`config.mk`:
```
export PLATFORM = ihp-sg13g2
export DESIGN_NAME = bus_arbiter
export DESIGN_NICKNAME = d
export VERILOG_FILES = /design/src/rtl/bus_pkg.sv /design/src/rtl/bus_watchdog.sv /design/src/rtl/bus_arbiter.sv
export SDC_FILE = /design/constraint.sdc
export NUM_CORES = 1
export LEC_CHECK = 0
export ABC_AREA = 1
export BUFFER_PORTS_ARGS = -buffer_cell sg13g2_buf_4
export CAP_MARGIN = 20
export CORE_UTILIZATION = 49
export DETAILED_ROUTE_END_ITERATION = 7
export HOLD_SLACK_MARGIN = 0.08
export PLACE_DENSITY = 0.92
export SLEW_MARGIN = 20
export SYNTH_ARGS = -nofsm -noshare
export SYNTH_HDL_FRONTEND = slang
export SYNTH_SLANG_ARGS = --single-unit
```
`constraint.sdc`:
```
create_clock -name clk -period 1.9 [get_ports clk]
set_input_delay 0.38 -clock clk [delete_from_list [all_inputs] [get_ports clk]]
set_output_delay 0.38 -clock clk [all_outputs]
set_load 0.01 [all_outputs]
```
`src/rtl/bus_pkg.sv`:
```
// Shared types and constants for the instruction/data bus arbiter.
//   arb_state_t : arbiter FSM states
//   grant_t     : which client owns (or last owned) the master port
//   ABORT_RDATA : read data returned to a client whose transfer timed out
package bus_pkg;

   typedef enum logic [1:0] {
      IDLE,
      GRANT_I,
      GRANT_D
   } arb_state_t;

   typedef enum logic {
      INSTR,
      DATA
   } grant_t;

   localparam logic [31:0] ABORT_RDATA = 32'h0;

endpackage

```
`src/rtl/bus_watchdog.sv`:
```
// Wait-state watchdog for the arbiter's master port.
//   clk, reset_n  : clock, asynchronous active-low reset
//   clr_i         : clear the stall counter (transfer finished or aborted)
//   inc_i         : one more stalled cycle on the granted transfer
//   timeout_o     : counter has reached TIMEOUT_CYCLES
//   bus_error_o   : sticky flag, set when a stalled transfer is aborted
module bus_watchdog #(
   parameter int unsigned TIMEOUT_CYCLES = 64,
   parameter int unsigned CNT_W          = 7
) (
   input  logic clk,
   input  logic reset_n,
   input  logic clr_i,
   input  logic inc_i,
   output logic timeout_o,
   output logic bus_error_o
);

   localparam logic [CNT_W-1:0] LIMIT = CNT_W'(TIMEOUT_CYCLES);

   logic [CNT_W-1:0] cnt_q, cnt_d;
   logic             err_q, err_d;

   assign timeout_o   = (cnt_q == LIMIT);
   assign bus_error_o = err_q;

   always_comb begin
      cnt_d = cnt_q;
      err_d = err_q;
      if (clr_i) begin
         cnt_d = '0;
      end else if (inc_i) begin
         cnt_d = cnt_q + 1'b1;
      end
      // A stall seen while already at the limit is the abort cycle.
      if (inc_i && timeout_o) begin
         err_d = 1'b1;
      end
   end

   always_ff @(posedge clk or negedge reset_n) begin
      if (!reset_n) begin
         cnt_q <= '0;
         err_q <= 1'b0;
      end else begin
         cnt_q <= cnt_d;
         err_q <= err_d;
      end
   end

endmodule

```
`src/rtl/bus_arbiter.sv`:
```
// Round-robin arbiter merging the instruction-fetch and data clients onto
// one Avalon-style memory master with registered master-side outputs.
//   clk, reset_n                      : clock, asynchronous active-low reset
//   i_address/i_read                  : instruction client request
//   i_waitrequest/i_readdata          : instruction client response
//   d_address/d_read/d_write/
//   d_writedata/d_byteenable          : data client request
//   d_waitrequest/d_readdata          : data client response
//   m_address/m_read/m_write/
//   m_writedata/m_byteenable          : registered master strobes to memory
//   m_waitrequest/m_readdata          : memory response
//   bus_error                         : sticky watchdog abort flag
module bus_arbiter
   import bus_pkg::*;
#(
   parameter int unsigned TIMEOUT_CYCLES = 64,
   parameter int unsigned CNT_W          = 7
) (
   input  logic        clk,
   input  logic        reset_n,
   input  logic [31:0] i_address,
   input  logic        i_read,
   output logic        i_waitrequest,
   output logic [31:0] i_readdata,
   input  logic [31:0] d_address,
   input  logic        d_read,
   input  logic        d_write,
   input  logic [31:0] d_writedata,
   input  logic [3:0]  d_byteenable,
   output logic        d_waitrequest,
   output logic [31:0] d_readdata,
   output logic [31:0] m_address,
   output logic        m_read,
   output logic        m_write,
   output logic [31:0] m_writedata,
   output logic [3:0]  m_byteenable,
   input  logic        m_waitrequest,
   input  logic [31:0] m_readdata,
   output logic        bus_error
);

   arb_state_t  state_q, state_d;
   grant_t      last_grant_q, last_grant_d;
   logic [31:0] m_address_q, m_address_d;
   logic        m_read_q, m_read_d;
   logic        m_write_q, m_write_d;
   logic [31:0] m_writedata_q, m_writedata_d;
   logic [3:0]  m_byteenable_q, m_byteenable_d;

   logic i_req, d_req, pick_data;
   logic granted, done, abort, finish, wd_timeout;

   assign i_req     = i_read;
   assign d_req     = d_read | d_write;
   // Data wins when it is the only requester or when instr went last.
   assign pick_data = d_req & (~i_req | (last_grant_q == INSTR));

   assign granted = (state_q != IDLE);
   assign done    = granted & ~m_waitrequest;
   assign abort   = granted & m_waitrequest & wd_timeout;
   assign finish  = done | abort;

   assign m_address    = m_address_q;
   assign m_read       = m_read_q;
   assign m_write      = m_write_q;
   assign m_writedata  = m_writedata_q;
   assign m_byteenable = m_byteenable_q;

   bus_watchdog #(
      .TIMEOUT_CYCLES (TIMEOUT_CYCLES),
      .CNT_W          (CNT_W)
   ) u_watchdog (
      .clk         (clk),
      .reset_n     (reset_n),
      .clr_i       (finish),
      .inc_i       (granted & m_waitrequest),
      .timeout_o   (wd_timeout),
      .bus_error_o (bus_error)
   );

   always_ff @(posedge clk or negedge reset_n) begin
      if (!reset_n) begin
         state_q        <= IDLE;
         last_grant_q   <= INSTR;
         m_address_q    <= '0;
         m_read_q       <= 1'b0;
         m_write_q      <= 1'b0;
         m_writedata_q  <= '0;
         m_byteenable_q <= '0;
      end else begin
         state_q        <= state_d;
         last_grant_q   <= last_grant_d;
         m_address_q    <= m_address_d;
         m_read_q       <= m_read_d;
         m_write_q      <= m_write_d;
         m_writedata_q  <= m_writedata_d;
         m_byteenable_q <= m_byteenable_d;
      end
   end

   // Next state, including the master-side capture at grant time.
   always_comb begin
      state_d        = state_q;
      last_grant_d   = last_grant_q;
      m_address_d    = m_address_q;
      m_read_d       = m_read_q;
      m_write_d      = m_write_q;
      m_writedata_d  = m_writedata_q;
      m_byteenable_d = m_byteenable_q;
      unique case (state_q)
         IDLE: begin
            if (pick_data) begin
               state_d        = GRANT_D;
               last_grant_d   = DATA;
               m_address_d    = d_address;
               m_write_d      = d_write;
               // Simultaneous read+write: the write goes out, the read is dropped.
               m_read_d       = ~d_write;
               m_writedata_d  = d_writedata;
               m_byteenable_d = d_byteenable;
            end else if (i_req) begin
               state_d        = GRANT_I;
               last_grant_d   = INSTR;
               m_address_d    = i_address;
               m_read_d       = 1'b1;
               m_write_d      = 1'b0;
               m_writedata_d  = '0;
               m_byteenable_d = '1;
            end
         end
         GRANT_I, GRANT_D: begin
            if (finish) begin
               state_d   = IDLE;
               m_read_d  = 1'b0;
               m_write_d = 1'b0;
            end
         end
         default: state_d = IDLE;
      endcase
   end

   // Client responses are combinational in the completing cycle.
   always_comb begin
      i_waitrequest = i_req;
      d_waitrequest = d_req;
      i_readdata    = '0;
      d_readdata    = '0;
      if ((state_q == GRANT_I) && finish) begin
         i_waitrequest = 1'b0;
         i_readdata    = done ? m_readdata : ABORT_RDATA;
      end
      if ((state_q == GRANT_D) && finish) begin
         d_waitrequest = 1'b0;
         d_readdata    = done ? m_readdata : ABORT_RDATA;
      end
   end

endmodule

```
; Word-level counts from Yosys, hierarchy flattened
; Index checks and enable logic that the tools add are counted.
[op_classes]
add_sub_neg = 1
n_eq_ne = 5
n_mux = 25
n_bitwise = 11
n_reduce_logical = 12
[op_table]
columns = operator, n
row1 = $mux W32, 7
row2 = $mux W7, 2
row3 = $mux W1, 8
row4 = $mux W4, 2
row5 = $reduce_bool A2 Y1, 4
row6 = $add A7 B1 Y7 const B, 1
row7 = $eq A7 B7 Y1 const B, 1
row8 = $mux W2, 3
row9 = $and A1 B1 Y1, 4
row10 = $not A1 Y1, 4
row11 = $pmux W1 S2, 2
row12 = $pmux W2 S2, 1
row13 = $reduce_and A2 Y1, 2
row14 = $logic_and A1 B1 Y1, 3
row15 = $ne A3 B3 Y1 const B, 1
row16 = $or A1 B1 Y1, 3
row17 = $reduce_and A3 Y1, 1
row18 = $eq A2 B1 Y1 const B, 1
row19 = $eq A2 B2 Y1 const B, 1
row20 = $logic_not A2 Y1, 1
row21 = $ne A2 B2 Y1 const B, 1
row22 = $reduce_or A2 Y1, 1
[word_totals]
ff_bits = 81
input_bits = 138
word_cells = 63

; Longest topological paths before layout
; Gate-level depths: netlist (run 1).
[depth]
depth_word = 6
mapped_depth = 8

; Modules after synthesis
; Synthesis (run 1) repeated with hierarchy kept, for this count alone.
[hier_totals]
cells_unflattened = 599
hier_area_um2 = 8148.3
[by_module_without_submodules]
columns = module, instances, cells_each, area_per_inst_um2, seq_area_each_um2
row1 = bus_arbiter, 1, 554, 7460.7, 3576.2
row2 = bus_watchdog, 1, 45, 687.7, 391.9

; Least setup slack after synthesis (run 1)
; No wires, ideal clock.
[synth_timing]
path_type = input port to output port
start = input m_waitrequest
end = output d_readdata[10]
t_arrival_ns = 0.906
t_required_ns = 1.520
setup_slack_ns = 0.614
path_stages = 5
path_buffers = 2
cell_sequence = nor2_1 > buf_1 > buf_1 > nand3_1 > inv_1
[synth_between]
elab_chain_cells = 5
word_cells_on_any_way = 8
[synth_lines]
columns = element, line
row1 = start: declaration, bus_arbiter.sv:37  ; input logic m_waitrequest,
row2 = $and A1 B1 Y1 / $not A1 Y1 (equally long branches), "bus_arbiter.sv:60, bus_arbiter.sv:59"
row3 = "$and A1 B1 Y1, on equally long branches", "bus_arbiter.sv:60, bus_arbiter.sv:59"
row4 = $or A1 B1 Y1, bus_arbiter.sv:61  ; assign finish = done | abort;
row5 = $logic_and A1 B1 Y1, bus_arbiter.sv:152  ; if ((state_q == GRANT_D) && finish) begin
row6 = $mux W32 *, bus_arbiter.sv:152
row7 = end: declaration, bus_arbiter.sv:31  ; output logic [31:0] d_readdata,
; Every way passes the cells marked *; elsewhere a longest branch is shown, timed or not.

; Worst setup path after layout (run 1)
[layout_timing]
start = register state_q[1]
end = output d_readdata[15]
[layout_between]
elab_chain_cells = 6
word_cells_on_any_way = 9
[layout_lines]
columns = element, line
row1 = start: declaration, bus_arbiter.sv:42  ; arb_state_t state_q, state_d;
row2 = start signal: assignment, bus_arbiter.sv:91  ; state_q <= state_d;
row3 = $reduce_bool A2 Y1, bus_arbiter.sv:58  ; assign granted = (state_q != IDLE);
row4 = $and A1 B1 Y1 (2 in a row), bus_arbiter.sv:60  ; assign abort = granted & m_waitrequest & wd_timeout;
row5 = $or A1 B1 Y1, bus_arbiter.sv:61
row6 = $logic_and A1 B1 Y1, bus_arbiter.sv:152
row7 = $mux W32 *, bus_arbiter.sv:152
; Marks and branches as above.

==> results of run 1 <==
-- flip-flops by register name (all words and copies together) (netlist names) --
| register | flops |
|---|---|
| m_write | 1 |
| m_writedata | 32 |
| m_address | 32 |
| u_watchdog.cnt_q | 7 |
| state_q | 2 |
| last_grant_q | 1 |
| m_read | 1 |
| u_watchdog.bus_error_o | 1 |
| m_byteenable | 4 |
-- critical path, delay by kind of cell (launching register included) --
kind / cells / cell delay (ns)
buffers and inverters: 4 / 0.46
flip-flops: 1 / 0.23
AND/OR/NAND/NOR: 2 / 0.38
-- power groups by stage --
stage	Sequential [mW]	Combinational, mW	Clock (mW)
6_report	3.62	2.80	1.12
3_5_place_dp	3.63	2.78	0
4_1_cts	3.62	2.79	1.13
3_3_place_gp	3.61	2.64	0
5_1_grt	3.67	3.05	1.20
2_1_floorplan	3.68	1.13	0
-- layout by cell type, fill, tap and decap left out, types with 2 or more instances in the layout --
master,synthesis,layout
sg13g2_inv_1,149,164
sg13g2_a22oi_1,37,37
sg13g2_nand2b_1,2,2
sg13g2_nor2_2,1,2
sg13g2_nand2_1,48,48
sg13g2_a21oi_1,2,2
sg13g2_buf_1,20,67
sg13g2_dfrbpq_1,81,81
sg13g2_o21ai_1,67,67
sg13g2_buf_8,4,16
sg13g2_a21o_1,2,2
sg13g2_buf_4,6,275
sg13g2_buf_2,2,6
sg13g2_and3_1,2,2
sg13g2_nor3_1,4,4
sg13g2_nand3_1,72,72
sg13g2_nor2_1,12,11
-- per-layer routing --
layer | up-vias | GRT usage (%)
Metal1 | 2369 | -
Metal2 | 2151 | 31.36
Metal3 | 133 | 20.47
Metal4 | 0 | 0.2575
Metal5 | - | 0
-- area by class of cell --
| cell class | count | area [um2] |
|---|---|---|
| clock buffers | 17 | 391.9 |
| clock inverters | 15 | 81.65 |
| fillers | 549 | 2745 |
| inverters | 150 | 818.3 |
| multi-input cells | 253 | 2283 |
| flip-flops and latches | 81 | 3968 |
| repair buffers | 347 | 4518 |
-- through the flow --
step / std cells / hold slack [ns] / instance area [um2] / setup TNS (ns)
after floorplan: 516 / 0.2831 / 7410 / 0
after global placement: 830 / 0.2807 / 11570 / 0
after detailed placement: 831 / 0.2826 / 11580 / 0
after CTS: 863 / 0.2148 / 12050 / 0
after global routing: 863 / 0.2046 / 12060 / -0.001581
final: 863 / 0.2247 / 12060 / 0
-- logic make-up (layout without fill, tap and decap cells) --
| group | after synthesis | count (layout) | synth area share [%] |
|---|---|---|---|
| compound gates | 109 | 109 | 14.41 |
| flops | 81 | 81 | 53.56 |
| simple gates | 144 | 144 | 16.34 |
| buf+inv | 182 | 529 | 15.70 |
-- worst min-delay path by stage --
stage / start / end / slack [ns]
3_5_place_dp: u_watchdog.bus_error_o / u_watchdog.bus_error_o / 0.28
6_report: d_writedata[22] / m_writedata[22] / 0.22
5_1_grt: d_writedata[16] / m_writedata[16] / 0.20
4_1_cts: i_address[3] / m_address[3] / 0.21
2_1_floorplan: u_watchdog.cnt_q[6] / u_watchdog.cnt_q[6] / 0.28
3_3_place_gp: m_writedata[19] / m_writedata[19] / 0.28
-- repair_timing --
item,in CTS,in global routing
resized for setup,0,2
hold endpoints to repair,0,0
setup endpoints to repair,0,9
==> impl_summary.txt, run 1 <==
----------------------------------------------------
[Run status]
  Outcome ... finished, violations left
  Failing checks ... max-fanout violations

[Pwr]
  Sequential share of power ... 48.0%
  Internal power summed over all cells ... between 5 and 6 mW
  Lkg Pwr ... 300.9 nW
  Sw Pwr ... ~2.2 mW
  Combinational share of power ... a little under two fifths
  Switching portion of total power ... 29.42%
  Power consumption ... 7.537 mW
  Power density normalized to cell area ... about 620 nW/um2
  Share of total power in the clock network ... about 15%
  VDD IR-drop max ... around 23 mV

[Timing]
  Setup violations, final ... 0
  Measured slew at the worst slew-check pin ... 0.3001 ns
  Remaining max-slew budget at the tightest pin ... 88.03%
  Tcrit/Tclk final ... 92.81%
  Max-fanout violation count ... 1
  Max Clk Rate ... 567.1 MHz
  Minimum period implied by the final worst setup slack ... around 1.8 ns
  Endpoints failing hold ... 0
  Final Max Tran Viols ... 0
  Min setup slack post-route ... approximately 0.14 ns
  Worst-case clock skew ... between 0.003 and 0.004 ns

[Global route]
  Via count of the first global-routing pass ... 4733
  Gr ovfl total ... 0
  Global-route wire length before repair ... ~35000 um
  Total track usage ... roughly an eighth
  Maximum number of pins on one net before global-route repair ... 17
  Initial antenna violation count ... 0

[Cells and area]
  Fraction of final layout cells with drive strength greater than 1 ... a little over a third
  Final-stage net count ... approximately 1000
  Core occupancy in the finished layout ... 81.46%
  Antenna diodes ... 0
  Area added between synthesis and finish ... 62.76%

[Setup path]
  Crit path top cell by count ... sg13g2_inv_1
  Critical path startpoint category ... flip-flop
  Data arrival at the endpoint of the critical path ... about 1.4 ns
  Required arrival time at the worst endpoint ... around 1.5 ns
  CP peak stage delay ... 0.25 ns
  Start point of the critical path ... state_q[1]
  RR Startpoint ... state_q[1]
  Top fanout value on the critical path ... 8
  Reg-to-reg setup timing slack ... approximately 0.30 ns
  Crit path max-delay cell type ... sg13g2_nor2_1
  Worst Reg2Reg Path Length in Cells ... 9
  Last element of the critical path ... d_readdata[15]
  End of the worst register-to-register path ... m_address[5]
  Type of destination of the critical path ... output port
  Type of the worst setup path ... reg2out
  Worst-path cell chain ... inv_1 > nor2_1 > buf_1 > nand3_1 > inv_1 > buf_4

[Yosys]
  Post-synth top area share ... 53.56%
  Post-synthesis instance area ... 7410 um2
  Seq/Total Area, Yosys ... 53.56%
  Leading post-synthesis cells by instance count ... sg13g2_inv_1 (149), sg13g2_dfrbpq_1 (81), sg13g2_nand3_1 (72)
  Synth area leaders ... sg13g2_dfrbpq_1 (54%), sg13g2_inv_1 (11%), sg13g2_nand3_1 (8.8%)
  Number of distinct standard cells referenced by the synthesized netlist ... 22
  Post-synthesis net count ... 654
  Yosys Warn Count ... 1
  Cell with the most instances after synthesis ... sg13g2_inv_1
  Average cell area after synthesis ... about 14 um2
  Synthesized instance count ... 516
  Top_reg_cell synth ... sg13g2_dfrbpq_1
  Largest area contributor in the netlist ... sg13g2_dfrbpq_1
  Flop and latch count out of synthesis ... just over 80

[Floorplanning]
  Initial Utilization ... 50.05%
  DIE AREA ... between 20000 and 25000 um2
  Chip width ... between 150 and 200 um
  Die outline height ... about 160 um
  Site row count ... 32
  Number of tap instances ... 0
  Area of the core region ... approximately 15000 um2
  Ports placed on the boundary ... around 280

[Placed design]
  Worst slack at placement ... 0.3020 ns
  Half-perimeter wire length after detailed placement ... ~20000 um
  GP Congestion ... around 0.63
  Count of port buffers added during placement ... 274

[Clocking]
  TritonCTS clock tree ... done
  Number of buffers on the longest clock path ... 2
  Cell chosen for the clock root ... sg13g2_buf_4
  TritonCTS buffer count ... 17
  Skew-Pair Late Insertion Delay ... approximately 0.33 ns
  Hold bufs inserted after CTS ... 0
  Clock sink total ... just over 80
  Number of buffers inserted to repair setup after CTS ... 0
  CTS clock-pin slew for the worst setup and hold paths ... 0.03 ns
  H-tree depth ... 4

[Routing]
  Routed wirelength normalized by instance count ... 27.61 um
  Total Routed Length ... approximately 24000 um
  Pre-antenna DRT Iters ... 4
  Metal4 WL ... 835 um
  DRC violations left ... 0
  Vias post-DR ... around 4700
  Top layer reached by signal wires ... Metal4
  Routed Metal2 length ... between 10000 and 15000 um
  Vias per std cell ... 5.392
  1st-iter DRT viols ... ~250
  Metal3 wire length ... ~11000 um
  DRT antenna net count ... 0

[Hold path]
  Kind of path behind the tightest hold check ... in2reg
  Number of cells on the worst hold path ... 3

[Run]
  Number of max-capacitance violations reported ... 0

----------------------------------------------------
No activity file was read; power rests on OpenSTA's default activity.
==> run 2: changes to the inputs <==
- PLACE_DENSITY: 0.92 -> 0.95
==> run 2 against run 1 <==
Compared with the run above:
- the run still ends with max-fanout violations unresolved
- via count increased by 1.0%
- critical path depth increased by 1
- global-route usage decreased by 0.25 points
- final cell count decreased by 0.46%
- clock power about the same
- largest power group unchanged
- routed wire length decreased by 1.5%
- critical endpoint is now d_waitrequest
- die area unchanged
- worst hold slack got worse by 0.00086 ns
- non-clock buffer count decreased by 4
==> impl_summary.txt, run 2 (same netlist as run 1, synthesis figures left out) <==
----------------------------------------------------
[Run status]
  Outcome ... finished, violations left (unchanged)
  Failing checks ... max-fanout violations (unchanged)

[Timing]
  Setup repair after global routing missed its margin ... no
  Aggregate negative setup slack ... 0 ns (unchanged)
  Setup violations, final ... 0 (unchanged)
  Remaining max-slew budget at the tightest pin ... 89.44% (was 88.03%)
  Measured slew at the worst slew-check pin ... 0.2648 ns (was 0.3001 ns)
  Worst-case clock skew ... 0.004455 ns (was 0.003397 ns)
  Tcrit/Tclk final ... 92.19% (was 92.81%)
  Final Max Tran Viols ... 0 (unchanged)
  Max-fanout violation count ... 1 (unchanged)
  Max Clk Rate ... 570.9 MHz (was 567.1 MHz)
  Min setup slack post-route ... 0.1484 ns (was 0.1366 ns)
  Minimum period implied by the final worst setup slack ... 1.752 ns (was 1.763 ns)
  Endpoints failing hold ... 0 (unchanged)

[Clocking]
  Skew-Pair Late Insertion Delay ... 0.33 ns (about the same)
  Number of instances resized during post-cts repair ... 0 (unchanged)
  Cell chosen for the clock root ... sg13g2_buf_4 (unchanged)
  TritonCTS buffer count ... 17 (unchanged)
  CTS clock-pin slew for the worst setup and hold paths ... 0.03 ns (about the same)
  H-tree depth ... 4 (unchanged)
  Number of buffers inserted to repair setup after CTS ... 0 (unchanged)
  Hold bufs inserted after CTS ... 0 (unchanged)
  Clock sink total ... 81 (unchanged)
  TritonCTS clock tree ... done (unchanged)
  Number of buffers on the longest clock path ... 2 (unchanged)

[Global route]
  Via count of the first global-routing pass ... 4724 (was 4733)
  Initial antenna violation count ... 0 (unchanged)
  Maximum number of pins on one net before global-route repair ... 17 (unchanged)
  Total track usage ... 12.46% (was 12.72%)
  Gr ovfl total ... 0 (unchanged)
  Global-route wire length before repair ... 34620 um (was 35040 um)

[Setup path]
  Data arrival at the endpoint of the critical path ... 1.37 ns (was 1.38 ns)
  Required arrival time at the worst endpoint ... 1.52 ns (about the same)
  Critical path startpoint category ... flip-flop (unchanged)
  Worst Reg2Reg Path Length in Cells ... 8 (was 9)
  Top fanout value on the critical path ... 8 (unchanged)
  End of the worst register-to-register path ... m_address[31] (was m_address[5])
  Type of destination of the critical path ... output port (unchanged)
  Type of the worst setup path ... reg2out (unchanged)
  Reg-to-reg setup timing slack ... 0.39 ns (was 0.30 ns)
  RR Startpoint ... state_q[0] (was state_q[1])

[Cells and area]
  Final Cell Area ... 12030 um2 (was 12060 um2)
  Final-stage net count ... 984 (was 988)
  Antenna diodes ... 0 (unchanged)
  Top library cells by usage in the layout, fill and taps aside ... sg13g2_buf_4 (276), sg13g2_inv_1 (164), sg13g2_dfrbpq_1 (81), sg13g2_nand3_1 (72), sg13g2_o21ai_1 (67) (was sg13g2_buf_4 (275), sg13g2_inv_1 (164), sg13g2_dfrbpq_1 (81), sg13g2_nand3_1 (72))
  Area added between synthesis and finish ... 62.39% (was 62.76%)
  Fraction of final layout cells with drive strength greater than 1 ... 34.81% (was 34.88%)
  Most common library cell in the layout ignoring fill and taps ... sg13g2_buf_4 (unchanged)

[Routing]
  DRC violations left ... 0 (unchanged)
  1st-iter DRT viols ... 344 (was 254)
  Total Routed Length ... 23460 um (was 23820 um)
  Vias post-DR ... 4700 (was 4653)
  Pre-antenna DRT Iters ... 4 (unchanged)
  Routed wirelength normalized by instance count ... 27.31 um (was 27.61 um)
  Vias per std cell ... 5.471 (was 5.392)
  DRT antenna net count ... 0 (unchanged)

[Placed design]
  Half-perimeter wire length after detailed placement ... 20460 um (was 20400 um)
  Count of port buffers added during placement ... 274 (unchanged)
  GP Congestion ... 0.6108 (was 0.6301)
  Worst slack at placement ... 0.3013 ns (was 0.3020 ns)
  Instance area at placement ... 11560 um2 (was 11580 um2)

[Hold path]
  Kind of path behind the tightest hold check ... in2reg (unchanged)
  Worst Hold Endpoint ... m_writedata[12] (was m_writedata[22])
  Number of cells on the worst hold path ... 3 (unchanged)
  Start point of the worst min-delay path ... d_writedata[12] (was d_writedata[22])

[Pwr]
  Power consumption ... 7.515 mW (was 7.537 mW)
  Lkg Pwr ... 299.7 nW (was 300.9 nW)
  Power density normalized to cell area ... 624.6 nW/um2 (was 624.9 nW/um2)
  VDD IR-drop max ... 12.10 mV (was 22.75 mV)

[Floorplanning]
  Number of tap instances ... 0 (unchanged)
  Site row count ... 32 (unchanged)
  DIE AREA ... 24960 um2 (unchanged)
  Area of the core region ... 14810 um2 (unchanged)
  Chip width ... 158.0 um (unchanged)
  Initial Utilization ... 50.05% (unchanged)
  Die outline height ... 158.0 um (unchanged)
  Ports placed on the boundary ... 275 (unchanged)

[Run]
  Number of max-capacitance violations reported ... 0 (unchanged)

----------------------------------------------------
## run 2: metrics by stage
step	util (%)	hold WS (ns)	cells
global route	81.27	0.1960	859
CTS	81.25	0.2047	859
global placement	78.05	0.2779	827
detailed placement	78.05	0.2800	827
finish	81.27	0.2238	859
floorplan	-	0.2831	516
## run 2: per-layer routing
metal	routed length [um]	global-route usage, %	vias to the layer above	part of all wire [%]
Metal5	0	0	-	0
Metal4	992	0.1655	0	4.2
Metal3	10710	19.32	157	46
Metal2	11760	31.76	2170	50
Metal1	-	-	2373	-
## run 2: worst max path at each step
stage	start	to	slack, ns	cells after the start
detailed placement	d_write	m_address[31]	0.30	9
floorplan	m_waitrequest	d_readdata[10]	0.61	5
global route	state_q[0]	i_readdata[6]	0.02	6
global placement	d_write	m_address[15]	0.36	9
finish	state_q[0]	d_waitrequest	0.15	7
CTS	state_q[1]	d_readdata[14]	0.08	7
## run 2: critical path, cell delays in order, from the launching register on
cell	delay, ns
sg13g2_dfrbpq_1	0.21
sg13g2_nor2_2	0.09
sg13g2_buf_1	0.17
sg13g2_nor2_1	0.07
sg13g2_nand3_1	0.08
sg13g2_nand2_2	0.14
sg13g2_a22oi_1	0.15
sg13g2_buf_4	0.14
## run 2: final cells by class
class / count / area, um2
clock buffer: 17 / 391.9
clock inverter: 15 / 81.65
multi-input combinational: 253 / 2283
fill: 559 / 2772
inverter: 150 / 818.3
sequential: 81 / 3968
timing repair buffer: 343 / 4491
## run 2: where the power goes
part,total (mW),internal (mW),switching [mW]
clock,1.11,0.657,0.453
combinational,2.78,1.33,1.44
sequential,3.63,3.33,0.301
==> run 3: changes to the inputs <==
- ABC_AREA: 1 -> not set
- CAP_MARGIN: 20 -> 25
- CTS_BUF_LIST: not set -> sg13g2_buf_4 sg13g2_buf_8
==> run 3 against run 2 <==
Compared with the run above:
- the flow still finishes with violations (max-fanout violations)
- combinational power increased by 3%
- clock skew up 0.0031 ns
- maximum frequency fell by 2.8%
- sequential power barely moved
- die area fell by 3.9%
- sequential share of layout area grew 1.5 points
- cell area decreased by 4.4%
- critical path type unchanged
- critical endpoint is now d_readdata[16]
- largest cell class unchanged
- largest power group unchanged
==> impl_summary.txt, run 3 <==
----------------------------------------------------
[Run status]
  Outcome ... finished, violations left (unchanged)
  Failing checks ... max-fanout violations (unchanged)

[Timing]
  Worst-case clock skew ... 0.007588 ns (was 0.004455 ns)
  Final Max Tran Viols ... 0 (unchanged)
  Max Clk Rate ... 554.7 MHz (was 570.9 MHz)
  Measured slew at the worst slew-check pin ... 0.3658 ns (was 0.2648 ns)
  Setup violations, final ... 0 (unchanged)
  Min setup slack post-route ... 0.09737 ns (was 0.1484 ns)
  Post-route worst hold slack ... 0.2146 ns (was 0.2238 ns)
  Max-fanout violation count ... 1 (unchanged)
  Tcrit/Tclk final ... 94.88% (was 92.19%)
  Endpoints failing hold ... 0 (unchanged)
  Remaining max-slew budget at the tightest pin ... 85.41% (was 89.44%)
  Minimum period implied by the final worst setup slack ... 1.803 ns (was 1.752 ns)

[Yosys]
  Synth area leaders ... sg13g2_dfrbpq_1 (56%), sg13g2_a22oi_1 (11%), sg13g2_and2_1 (8.4%) (was sg13g2_dfrbpq_1 (54%), sg13g2_inv_1 (11%), sg13g2_nand3_1 (8.8%))
  Cell with the most instances after synthesis ... sg13g2_dfrbpq_1 (was sg13g2_inv_1)
  Seq/Total Area, Yosys ... 56.40% (was 53.56%)
  Synthesized instance count ... 412 (was 516)
  Number of distinct standard cells referenced by the synthesized netlist ... 25 (was 22)
  Leading post-synthesis cells by instance count ... sg13g2_dfrbpq_1 (81), sg13g2_inv_1 (80), sg13g2_a22oi_1 (72) (was sg13g2_inv_1 (149), sg13g2_dfrbpq_1 (81), sg13g2_nand3_1 (72))
  Post-synthesis net count ... 550 (was 654)
  Yosys Warn Count ... 1 (unchanged)
  Top_reg_cell synth ... sg13g2_dfrbpq_1 (unchanged)
  Post-synth top area share ... 56.40% (was 53.56%)
  Average cell area after synthesis ... 17.08 um2 (was 14.36 um2)
  Post-synthesis instance area ... 7038 um2 (was 7410 um2)
  Largest area contributor in the netlist ... sg13g2_dfrbpq_1 (unchanged)
  Flop and latch count out of synthesis ... 81 (unchanged)

[Cells and area]
  Final-stage net count ... 871 (was 984)
  Number of non-filler instances in the completed layout ... 746 (was 859)
  Flip-flop and latch area ... 3968 um2 (unchanged)
  Most common library cell in the layout ignoring fill and taps ... sg13g2_buf_4 (unchanged)
  Fraction of final layout cells with drive strength greater than 1 ... 41.02% (was 34.81%)
  Number of fill cells in the layout ... 485 (was 559)
  Final Cell Area ... 11500 um2 (was 12030 um2)
  Top library cells by usage in the layout, fill and taps aside ... sg13g2_buf_4 (276), sg13g2_inv_1 (95), sg13g2_dfrbpq_1 (81), sg13g2_a22oi_1 (72), sg13g2_and2_1 (65) (was sg13g2_buf_4 (276), sg13g2_inv_1 (164), sg13g2_dfrbpq_1 (81), sg13g2_nand3_1 (72), sg13g2_o21ai_1 (67))
  Area added between synthesis and finish ... 63.42% (was 62.39%)
  Core occupancy in the finished layout ... 82.12% (was 81.27%)
  Area of combinational cells with multiple inputs ... 2181 um2 (was 2283 um2)
  Antenna diodes ... 0 (unchanged)

[Clocking]
  H-tree depth ... 4 (unchanged)
  Skew-Pair Late Insertion Delay ... 0.33 ns (about the same)
  Number of buffers inserted to repair setup after CTS ... 0 (unchanged)
  TritonCTS buffer count ... 17 (unchanged)
  Number of buffers on the longest clock path ... 2 (unchanged)
  TritonCTS clock tree ... done (unchanged)
  CTS clock-pin slew for the worst setup and hold paths ... 0.03 ns (about the same)
  Clock sink total ... 81 (unchanged)
  Cell chosen for the clock root ... sg13g2_buf_4 (unchanged)

[Pwr]
  VDD IR-drop max ... 13.51 mV (was 12.10 mV)
  Lkg Pwr ... 291.8 nW (was 299.7 nW)
  Power density normalized to cell area ... 661.5 nW/um2 (was 624.6 nW/um2)

[Hold path]
  Kind of path behind the tightest hold check ... in2reg (unchanged)

[Floorplanning]
  Site row count ... 31 (was 32)
  Area of the core region ... 14010 um2 (was 14810 um2)
  Number of tap instances ... 0 (unchanged)
  Ports placed on the boundary ... 275 (unchanged)
  Initial Utilization ... 50.25% (was 50.05%)
  DIE AREA ... 23980 um2 (was 24960 um2)
  Die outline height ... 154.8 um (was 158.0 um)
  Chip width ... 154.8 um (was 158.0 um)

[Setup path]
  Reg-to-reg setup timing slack ... 0.60 ns (was 0.39 ns)
  Critical path startpoint category ... flip-flop (unchanged)
  Data arrival at the endpoint of the critical path ... 1.42 ns (was 1.37 ns)
  Type of the worst setup path ... reg2out (unchanged)
  Type of destination of the critical path ... output port (unchanged)
  Top fanout value on the critical path ... 8 (unchanged)
  Required arrival time at the worst endpoint ... 1.52 ns (about the same)

[Routing]
  DRT antenna net count ... 0 (unchanged)
  Total Routed Length ... 22400 um (was 23460 um)
  Routed wirelength normalized by instance count ... 30.02 um (was 27.31 um)
  Vias per std cell ... 5.595 (was 5.471)
  1st-iter DRT viols ... 272 (was 344)
  Pre-antenna DRT Iters ... 4 (unchanged)
  Vias post-DR ... 4174 (was 4700)
  DRC violations left ... 0 (unchanged)

[Run]
  Number of max-capacitance violations reported ... 0 (unchanged)

[Global route]
  Total track usage ... 12.46% (about the same)
  Initial antenna violation count ... 0 (unchanged)
  Gr ovfl total ... 0 (unchanged)
  Via count of the first global-routing pass ... 4266 (was 4724)
  Global-route wire length before repair ... 32930 um (was 34620 um)
  Maximum number of pins on one net before global-route repair ... 17 (unchanged)

[Placed design]
  Count of port buffers added during placement ... 274 (unchanged)
  Half-perimeter wire length after detailed placement ... 18870 um (was 20460 um)
  Worst slack at placement ... 0.2560 ns (was 0.3013 ns)
  GP Congestion ... 0.6426 (was 0.6108)
  Cell Count Post-Placement ... 714 (was 827)
  Instance area at placement ... 11020 um2 (was 11560 um2)

----------------------------------------------------
## run 3: cells by family (layout without fill, tap and decap cells)
kind of cell / count (synthesis) / after routing / synth area share [%]
compound gates: 127 / 127 / 18.32
buf+inv: 107 / 441 / 12.77
simple gates: 97 / 97 / 12.51
flops: 81 / 81 / 56.40
## run 3: worst max-delay path, cell delays in order (launching register included)
cell and delay (ns):
sg13g2_dfrbpq_1 0.23, sg13g2_nand2b_2 0.17, sg13g2_nor2_2 0.15, sg13g2_buf_2 0.15, sg13g2_buf_1 0.17, sg13g2_and2_1 0.13
sg13g2_buf_4 0.09
## run 3: per-stage QoR
stage,TNS (ns),power [mW]
3_5_place_dp,0,6.440
5_1_grt,-0.02813,7.962
4_1_cts,0,7.608
3_3_place_gp,0,6.297
6_report,0,7.608
2_1_floorplan,0,5.001
## run 3: timing repair
action,CTS,global route
endpoints found under the setup margin,0,14
hold buffers,0,0
resized for setup,0,4
## run 3: cell type report
class                      instances  area share (%)
timing repair buffer             329           38.63
sequential                        81           34.50
multi-input combinational        224           18.96
inverter                          80           3.786
clock buffer                      17           3.407
clock inverter                    15          0.7099
## run 3: path summary, 6_finish.rpt
kind                                   startpoint                      to  depth (start not counted)
max in group asynchronous                 reset_n           m_address[20]                          3
setup / recovery                       state_q[0]          d_readdata[16]                          6
setup reg to reg                       state_q[0]           m_address[22]                          6
hold / removal                    d_byteenable[2]         m_byteenable[2]                          3
min in group asynchronous                 reset_n     u_watchdog.cnt_q[1]                          2
hold reg to reg            u_watchdog.bus_error_o  u_watchdog.bus_error_o                          2
## run 3: routing by layer
| metal | share of wire [%] | global-route usage [%] | vias to the layer above | wire length [um] |
|---|---|---|---|---|
| Metal1 | - | - | 2091 | - |
| Metal3 | 48 | 20.33 | 104 | 10680 |
| Metal5 | 0 | 0 | - | 0 |
| Metal2 | 49 | 30.44 | 1979 | 11050 |
| Metal4 | 3.0 | 0.1905 | 0 | 674 |
## run 3: power by group
part           switching (mW)  internal (mW)  total, mW
registers               0.301           3.32       3.62
logic                    1.39           1.48       2.86
clock network           0.470          0.658       1.13
